File: src/rtl/demux_pkg.sv
`default_nettype none
// ============================================================================
// demux_pkg - channel count, counter width and types for demux_1to4_stream  (rev 1.0)
// ============================================================================
package demux_pkg;

  localparam int NUM_CH = 4;
  localparam int CNT_W  = 8;
  localparam logic [CNT_W-1:0] CNT_MAX = 8'hFF;

  typedef logic [CNT_W-1:0] cnt_t;

endpackage
`default_nettype wire

File: src/rtl/demux_chan_buf.sv
`default_nettype none
// ============================================================================
// demux_chan_buf - one-entry output buffer with saturating delivery counter  (rev 1.0)
// ============================================================================
module demux_chan_buf
  import demux_pkg::*;
#(
  parameter int data_width = 4
) (
  input  logic                  clk_in,
  input  logic                  reset_n_in,
  input  logic                  load_in,
  input  logic [data_width-1:0] data_in,
  input  logic                  ready_in,
  output logic                  valid_out,
  output logic [data_width-1:0] data_out,
  output cnt_t                  count_out,
  output logic                  can_accept_out
);

  logic                  full;
  logic [data_width-1:0] buf_data;
  cnt_t                  xfer_count;
  logic                  drain;

  assign drain          = full && ready_in;
  assign can_accept_out = !full || ready_in;

  // A load in the same cycle as a drain keeps the entry full (pass-through).
  always_ff @(posedge clk_in) begin
    if (!reset_n_in) begin
      full       <= 1'b0;
      buf_data   <= '0;
      xfer_count <= '0;
    end else begin
      if (load_in) begin
        full     <= 1'b1;
        buf_data <= data_in;
      end else if (drain) begin
        full <= 1'b0;
      end
      if (drain && (xfer_count != CNT_MAX)) begin
        xfer_count <= xfer_count + cnt_t'(1);
      end
    end
  end

  assign valid_out = full;
  assign data_out  = buf_data;
  assign count_out = xfer_count;

endmodule
`default_nettype wire

File: src/rtl/demux_1to4_stream.sv
`default_nettype none
// ============================================================================
// demux_1to4_stream - registered 1-to-4 valid/ready demux, one buffer per channel  (rev 1.0)
// ============================================================================
module demux_1to4_stream
  import demux_pkg::*;
#(
  parameter int data_width   = 4,
  parameter int select_width = 2
) (
  input  logic                         clk_in,
  input  logic                         reset_n_in,
  input  logic                         s_valid_in,
  output logic                         s_ready_out,
  input  logic [data_width-1:0]        s_data_in,
  input  logic [select_width-1:0]      sel_in,
  output logic [NUM_CH-1:0]            m_valid_out,
  input  logic [NUM_CH-1:0]            m_ready_in,
  output logic [NUM_CH*data_width-1:0] m_data_out,
  output logic [NUM_CH*CNT_W-1:0]      xfer_count_out
);

  logic [NUM_CH-1:0] sel_hit;
  logic [NUM_CH-1:0] can_accept;
  logic [NUM_CH-1:0] load;
  logic              accept;

  always_comb begin
    sel_hit = '0;
    for (int k = 0; k < NUM_CH; k++) begin
      sel_hit[k] = (sel_in == select_width'(k));
    end
  end

  // Only the addressed channel gates the producer; others may stall freely.
  assign s_ready_out = |(can_accept & sel_hit);
  assign accept      = s_valid_in && s_ready_out;
  assign load        = {NUM_CH{accept}} & sel_hit;

  generate
    for (genvar k = 0; k < NUM_CH; k++) begin : g_chan
      demux_chan_buf #(
        .data_width(data_width)
      ) u_chan (
        .clk_in         (clk_in),
        .reset_n_in     (reset_n_in),
        .load_in        (load[k]),
        .data_in        (s_data_in),
        .ready_in       (m_ready_in[k]),
        .valid_out      (m_valid_out[k]),
        .data_out       (m_data_out[k*data_width +: data_width]),
        .count_out      (xfer_count_out[k*CNT_W +: CNT_W]),
        .can_accept_out (can_accept[k])
      );
    end
  endgenerate

endmodule
`default_nettype wire

File: config.mk
export PLATFORM = ihp-sg13g2
export DESIGN_NAME = demux_1to4_stream
export DESIGN_NICKNAME = d
export VERILOG_FILES = /design/src/rtl/demux_pkg.sv /design/src/rtl/demux_chan_buf.sv /design/src/rtl/demux_1to4_stream.sv
export SDC_FILE = /design/constraint.sdc
export NUM_CORES = 1
export LEC_CHECK = 0
export ABC_CLOCK_PERIOD_IN_PS = 2550
export BUFFER_PORTS_ARGS = -buffer_cell sg13g2_buf_2
export CORE_AREA = 20 20 109 112
export CTS_BUF_LIST = sg13g2_buf_4
export CTS_CLUSTER_SIZE = 7
export DETAILED_ROUTE_END_ITERATION = 8
export DIE_AREA = 0 0 129 132
export PLACE_DENSITY = 0.86
export REMOVE_ABC_BUFFERS = 1
export SKIP_LAST_GASP = 1
export SYNTH_ARGS = -nofsm -noshare
export SYNTH_HDL_FRONTEND = slang
export SYNTH_HIERARCHICAL = 1
export SYNTH_SLANG_ARGS = --single-unit
File: constraint.sdc
create_clock -name clk_in -period 2.55 [get_ports clk_in]
set_input_delay 0.255 -clock clk_in [delete_from_list [all_inputs] [get_ports clk_in]]
set_output_delay 0.255 -clock clk_in [all_outputs]
set_load 0.01 [all_outputs]
==> results of run 1 <==
path summary, 6_finish.rpt:
path / from / endpoint / slack [ns] / depth (start not counted)
worst max-delay path: g_chan[3].u_chan/valid_out / s_ready_out / 1.36 / 3
worst min-delay path: reset_n_in / g_chan[3].u_chan/valid_out / 0.21 / 3
worst max register to register: g_chan[1].u_chan/valid_out / g_chan[1].u_chan/valid_out / 1.53 / 7
worst min register to register: g_chan[2].u_chan/count_out[7] / g_chan[2].u_chan/count_out[7] / 0.31 / 2
layout make-up:
class,count,area (um^2),share of cell area [%]
multi-input cells,186,1800,32.0
repair buffers,76,670,11.9
clock inverters,4,21.8,0.387
flip-flops and latches,52,2550,45.2
clock buffers,9,131,2.32
tie cells,52,377,6.70
inverters,15,81.6,1.45
power breakdown:
group          switching, mW  internal (mW)
registers            0.00612           1.11
logic                 0.0402         0.0258
clock network          0.169          0.135
total                  0.215           1.27
registers in the layout, summed over array words and instances (netlist names):
signal / cells
g_chan.u_chan/count_out: 32
g_chan.u_chan/data_out: 16
g_chan.u_chan/valid_out: 4
synthesized netlist by cell type, drive strengths merged:
| cell | count |
|---|---|
| and4 | 6 |
| dfrbpq | 52 |
| o21ai | 8 |
| nor2b | 12 |
| nor3 | 10 |
| inv | 15 |
| and2 | 4 |
| nand3 | 4 |
| and3 | 8 |
| tiehi | 4 |
| nor2 | 20 |
| nand2 | 28 |
| nand4 | 8 |
| a21oi | 40 |
| nand2b | 25 |
| a21o | 4 |
| mux2 | 4 |
| mux4 | 1 |
| nand3b | 4 |
through the flow:
| step | setup slack [ns] | cells | hold WS (ns) | util [%] |
|---|---|---|---|---|
| 5_1_grt | 1.28 | 394 | 0.198 | 72.9 |
| 3_5_place_dp | 1.42 | 381 | 0.299 | 71.0 |
| 4_1_cts | 1.34 | 394 | 0.209 | 72.9 |
| 3_3_place_gp | 1.46 | 381 | 0.292 | 71.0 |
| 2_1_floorplan | 1.59 | 305 | 0.305 | - |
| 6_report | 1.36 | 394 | 0.214 | 72.9 |
critical path, stage by stage (launching register included):
cell	delay, ns
dfrbpq_1	0.24
nand2b_1	0.14
mux4_1	0.24
buf_2	0.10
per-layer routing:
layer	vias up	wire length [um]	global-route usage [%]	share of wire, %
Metal3	21	3680	10.9	44
Metal4	3	84	0	1.0
Metal2	918	4570	17.1	55
Metal5	-	7	0	0.084
Metal1	1145	-	-	-
kinds of logic after synthesis:
kind of cell | synth area share, %
simple gates | 27.0
buf+inv | 1.83
mux | 2.48
other cells | 0.651
flops | 57.1
compound gates | 10.9
==> flow_metrics.py, run 1 <==
metrics = {
    "cells_and_area": {
        "fillers": 366,
        "layout_common_cells": "buf_2, dfrbpq_1, tiehi, a21oi_1, nand2_1",
        "final_area_um2": 5630,
        "nNetsFinal": 405,
        "final_common_cell": "buf_2",
        "antennaDiodeCount": 0,
        "drive_gt1_share_pct": 21.3,
        "area_delta_synth_final_pct": 26.2,
    },
    "timing": {
        "skew_ns": 0.00436,
        "rsz0062_at_grt": "no",
        "totalNegativeSetupSlack_ns": 0,
        "drv_fanout": 0,
        "tightest_slew_ns": 0.206,
        "fin_crit_sh_pct": 46.8,
        "fin_crit_ns": 1.19,
        "setup_viol": 0,
        "slew_headroom_pct": 91.8,
        "final-hold-violation-count": 0,
        "slew_violations": 0,
        "max_freq_ghz": 0.837,
    },
    "grt": {
        "grt_pass1_wl_um": 13100,
        "grt_remaining_overflow": 0,
        "grt_max_degree": 9,
        "grt_usage_pct": 6.84,
        "first_global_vias": 2087,
        "antenna_found_initial": 0,
    },
    "run": {
        "drv_cap": 0,
    },
    "power_and_ir_drop": {
        "p_leak_nw": 154,
        "totalPowerFinal_mw": 1.49,
        "vdd_drop_max_mv": 3.17,
        "p_per_area_nw_per_um2": 265,
    },
    "setup_path": {
        "path_max_fanout": 6,
        "startpoint_type": "flip-flop",
        "required_ns": 2.30,
        "end_kind": "output port",
        "crit_arrival_ns": 0.94,
        "critPathKind": "flip-flop to output port",
    },
    "placement": {
        "placed_area_um2": 5480,
        "place_congestion": 0.532,
        "dp.final_hpwl_um": 6810,
        "io_buffers": 65,
    },
    "routing": {
        "wirelength_um": 8340,
        "vias_per_cell": 5.30,
        "drcViolationCount": 0,
        "wl_per_cell_um": 21.2,
        "dr.pass1.iters": 4,
        "ant_nets": 0,
        "drtIter0Drc": 77,
        "num_vias": 2087,
    },
    "cts": {
        "cts_max_level": 3,
        "cts_setup_buffers": 0,
        "hold_buffers": 0,
        "path_clk_slew_ns": 0.05,
        "cts_root_buffer": "buf_4",
        "cts-buffers-inserted": 9,
        "post_cts_resized": 0,
        "clock_sinks": 52,
        "clock_latency_ns": 0.23,
        "cts_tree": "done",
        "clockBufferDepth": 2,
    },
    "floorplan": {
        "start_util_pct": 57.8,
        "n_tap_cell": 0,
        "dieArea_um2": 17000,
        "die_h_um": 132,
        "fp-row-count": 23,
        "coreArea_um2": 7720,
        "die_w_um": 129,
        "ioPinCount": 66,
    },
    "logic_synthesis": {
        "netlist_area_um2": 4460,
        "yosysTopAreaCellShare_pct": 57.1,
        "synthTopCellsByArea": "dfrbpq_1, a21oi_1, nand2b_1",
        "yosysTopAreaCell": "dfrbpq_1",
        "synth.avg_cell_area_um2": 17.4,
        "ys_types": 22,
        "ys_ff_latch": 52,
        "synth_cells": 257,
        "ys_warn_count": 7,
        "seq_area_frac_synth_pct": 57.1,
    },
    "outcome": {
        "status": "complete, no violations",
    },
    "min_path": {
        "hold_class": "input pin to flip-flop",
    },
}
Power figures use the tool's default switching activity.
==> run 2, diff against run 1 <==
--- a/config.mk
+++ b/config.mk
@@ -5,14 +5,14 @@
 export SDC_FILE = /design/constraint.sdc
 export NUM_CORES = 1
 export LEC_CHECK = 0
-export ABC_CLOCK_PERIOD_IN_PS = 2550
+export ABC_CLOCK_PERIOD_IN_PS = 1000
 export BUFFER_PORTS_ARGS = -buffer_cell sg13g2_buf_2
-export CORE_AREA = 20 20 109 112
+export CORE_AREA = 20 20 117 120
 export CTS_BUF_LIST = sg13g2_buf_4
 export CTS_CLUSTER_SIZE = 7
 export DETAILED_ROUTE_END_ITERATION = 8
-export DIE_AREA = 0 0 129 132
-export PLACE_DENSITY = 0.86
+export DIE_AREA = 0 0 137 140
+export PLACE_DENSITY = 0.77
 export REMOVE_ABC_BUFFERS = 1
 export SKIP_LAST_GASP = 1
 export SYNTH_ARGS = -nofsm -noshare
==> constraint.sdc (replaced) <==
create_clock -name clk_in -period 1 [get_ports clk_in]
set_input_delay 0.1 -clock clk_in [delete_from_list [all_inputs] [get_ports clk_in]]
set_output_delay 0.1 -clock clk_in [all_outputs]
set_load 0.01 [all_outputs]
==> run 2 against run 1 <==
Register-to-register slack got worse by 1.5 ns. Sequential share of layout area fell by 0.65 points. Global-route usage fell by 0.53 points. Design area rose by 2.2%. Clock-buffer cell count did not move. Cell count rose by 3.0%. Routed wire length rose by 5.1%. Non-clock buffer count rose by 12. Sequential power rose to 2.6 times the previous value. Setup slack got worse by 1.3 ns.
==> flow_metrics.py, run 2 (synthesis results as in run 1) <==
metrics = {
    "outcome": {
        "status": "complete, no violations",
    },
    "grt": {
        "first_global_vias": 2131,
        "grt_usage_pct": 6.32,
        "grt_pass1_wl_um": 13400,
        "grt_max_degree": 9,
        "antenna_found_initial": 0,
        "grt_remaining_overflow": 0,
    },
    "placement": {
        "dp.cells": 388,
        "place_congestion": 0.541,
        "dp.final_hpwl_um": 6920,
        "placed_area_um2": 5530,
        "post-place-ws_ns": 0.0331,
        "io_buffers": 65,
    },
    "routing": {
        "dr.pass1.iters": 4,
        "vias_per_cell": 5.20,
        "highest_layer": "Metal4",
        "drtIter0Drc": 100,
        "drcViolationCount": 0,
        "dr_wl_metal3_um": 3820,
        "wl_metal2_um": 4810,
        "wl_per_cell_um": 21.6,
        "wirelength_um": 8770,
        "wl_metal4_um": 140,
        "num_vias": 2112,
        "ant_nets": 0,
    },
    "power_and_ir_drop": {
        "p_seq_share_pct": 74.7,
        "p_leak_nw": 233,
        "p_per_area_nw_per_um2": 665,
        "switchingPower_mw": 0.569,
        "vdd_drop_max_mv": 7.37,
        "switching_share_pct": 14.9,
        "pwr-share-clk_pct": 20.7,
        "power_frac_comb_pct": 4.5,
        "p_int_mw": 3.26,
    },
    "floorplan": {
        "die_w_um": 137,
        "n_tap_cell": 0,
        "start_util_pct": 48.9,
        "coreArea_um2": 9120,
        "ioPinCount": 66,
        "fp-row-count": 25,
        "dieArea_um2": 19200,
        "die_h_um": 140,
    },
    "timing": {
        "totalNegativeSetupSlack_ns": 0,
        "fin_crit_ns": 0.977,
        "max_freq_ghz": 1.02,
        "fin_crit_sh_pct": 97.7,
        "setup_viol": 0,
        "rsz0062_at_grt": "yes",
        "slew_headroom_pct": 92.6,
        "final-hold-violation-count": 0,
        "skew_ns": 0.00477,
        "slew_violations": 0,
        "drv_fanout": 0,
        "worst_hold_slack_ns": 0.0783,
        "tightest_slew_ns": 0.187,
        "setup_slack_ns": 0.0230,
    },
    "cells_and_area": {
        "antennaDiodeCount": 0,
        "area_delta_synth_final_pct": 29.0,
        "drive_gt1_share_pct": 24.6,
        "layout_common_cells": "buf_2, tiehi, dfrbpq_1, a21oi_1, nand2_1",
        "largest_reg_flops": 32,
        "final_common_cell": "buf_2",
        "nNetsFinal": 417,
        "stdcell_count": 406,
        "final_area_um2": 5760,
    },
    "cts": {
        "cts_root_buffer": "buf_4",
        "path_clk_slew_ns": 0.05,
        "clock_latency_ns": 0.23,
        "clockBufferDepth": 2,
        "clock_sinks": 52,
        "cts_tree": "done",
        "cts-buffers-inserted": 9,
        "cts_max_level": 3,
    },
    "setup_path": {
        "end_kind": "flip-flop",
        "worstReg2RegEnd": "g_chan[3].u_chan/count_out[4]",
        "rrSetupSlack_ns": 0.02,
        "critPathKind": "flip-flop to flip-flop",
        "startpoint_type": "flip-flop",
        "cpPeakStageDelay_ns": 0.23,
        "path_max_fanout": 5,
        "crit_slowest_cell": "dfrbpq_1",
        "crit_arrival_ns": 1.10,
        "reg2reg_from": "g_chan[3].u_chan/count_out[1]",
        "reg2reg_depth": 4,
        "cp_cell_sequence": "and4_1 -> and3_1 -> nor2b_2 -> mux2_1",
        "required_ns": 1.12,
    },
    "min_path": {
        "worst_hold_path.endpoint": "g_chan[0].u_chan/valid_out",
        "hold_class": "input pin to flip-flop",
        "hold_depth": 3,
        "holdCritStartpoint": "reset_n_in",
    },
    "run": {
        "drv_cap": 0,
    },
}
[run 2: changes by cell type in the layout (fill, tap and decap cells not counted), sizes merged]
cell / before / now
buf: 85 / 97
[run 2: power by group through the flow]
stage | registers, mW | clock network, mW | logic [mW]
2_1_floorplan | 2.90 | 0 | 0.0762
3_3_place_gp | 2.89 | 0 | 0.166
3_5_place_dp | 2.89 | 0 | 0.169
4_1_cts | 2.85 | 0.822 | 0.171
5_1_grt | 2.85 | 0.907 | 0.194
6_report | 2.86 | 0.793 | 0.174
[run 2: layer usage]
layer | global-route usage, % | vias to the layer above
Metal5 | 0 | -
Metal4 | 0 | 0
Metal3 | 9.67 | 33
Metal2 | 16.5 | 907
Metal1 | - | 1172
[run 2: cell type report]
type,instances,area [um^2]
timing repair buffer,88,762
sequential,52,2570
tie,52,377
fill,490,3360
clock inverter,4,21.8
multi-input combinational,186,1820
inverter,15,81.6
clock buffer,9,131
[run 2: worst max path at each step]
| stage | slack [ns] | depth (start not counted) | to | start |
|---|---|---|---|---|
| after floorplan | 0.07 | 4 | g_chan[0].u_chan/count_out[4] | g_chan[0].u_chan/count_out[1] |
| after global placement | 0.07 | 4 | g_chan[2].u_chan/count_out[4] | g_chan[2].u_chan/valid_out |
| after detailed placement | 0.03 | 4 | g_chan[3].u_chan/count_out[4] | g_chan[3].u_chan/count_out[1] |
| after CTS | 0.004 | 3 | s_ready_out | g_chan[0].u_chan/valid_out |
| after global routing | -0.02 | 3 | s_ready_out | g_chan[3].u_chan/valid_out |
| final | 0.02 | 4 | g_chan[3].u_chan/count_out[4] | g_chan[3].u_chan/count_out[1] |
[run 2: what timing repair did]
| action | in CTS | in global routing |
|---|---|---|
| endpoints found under the setup margin | 1 | 20 |
| hold buffers | 0 | 0 |
| setup buffers | 4 | 1 |
| resized for setup | 2 | 12 |
| hold endpoints to repair | 0 | 0 |
[run 2: worst max-delay path: cells and delay by family, from the launching register on]
family	cells	cell delay [ns]
multiplexers	1	0.16
flip-flops	1	0.23
AND/OR/NAND/NOR	3	0.48
[run 2: stage by stage]
step / total power [mW] / util (%)
2_1_floorplan: 2.97 / -
3_3_place_gp: 3.06 / 60.7
3_5_place_dp: 3.06 / 60.7
4_1_cts: 3.85 / 62.7
5_1_grt: 3.95 / 63.1
6_report: 3.83 / 63.1
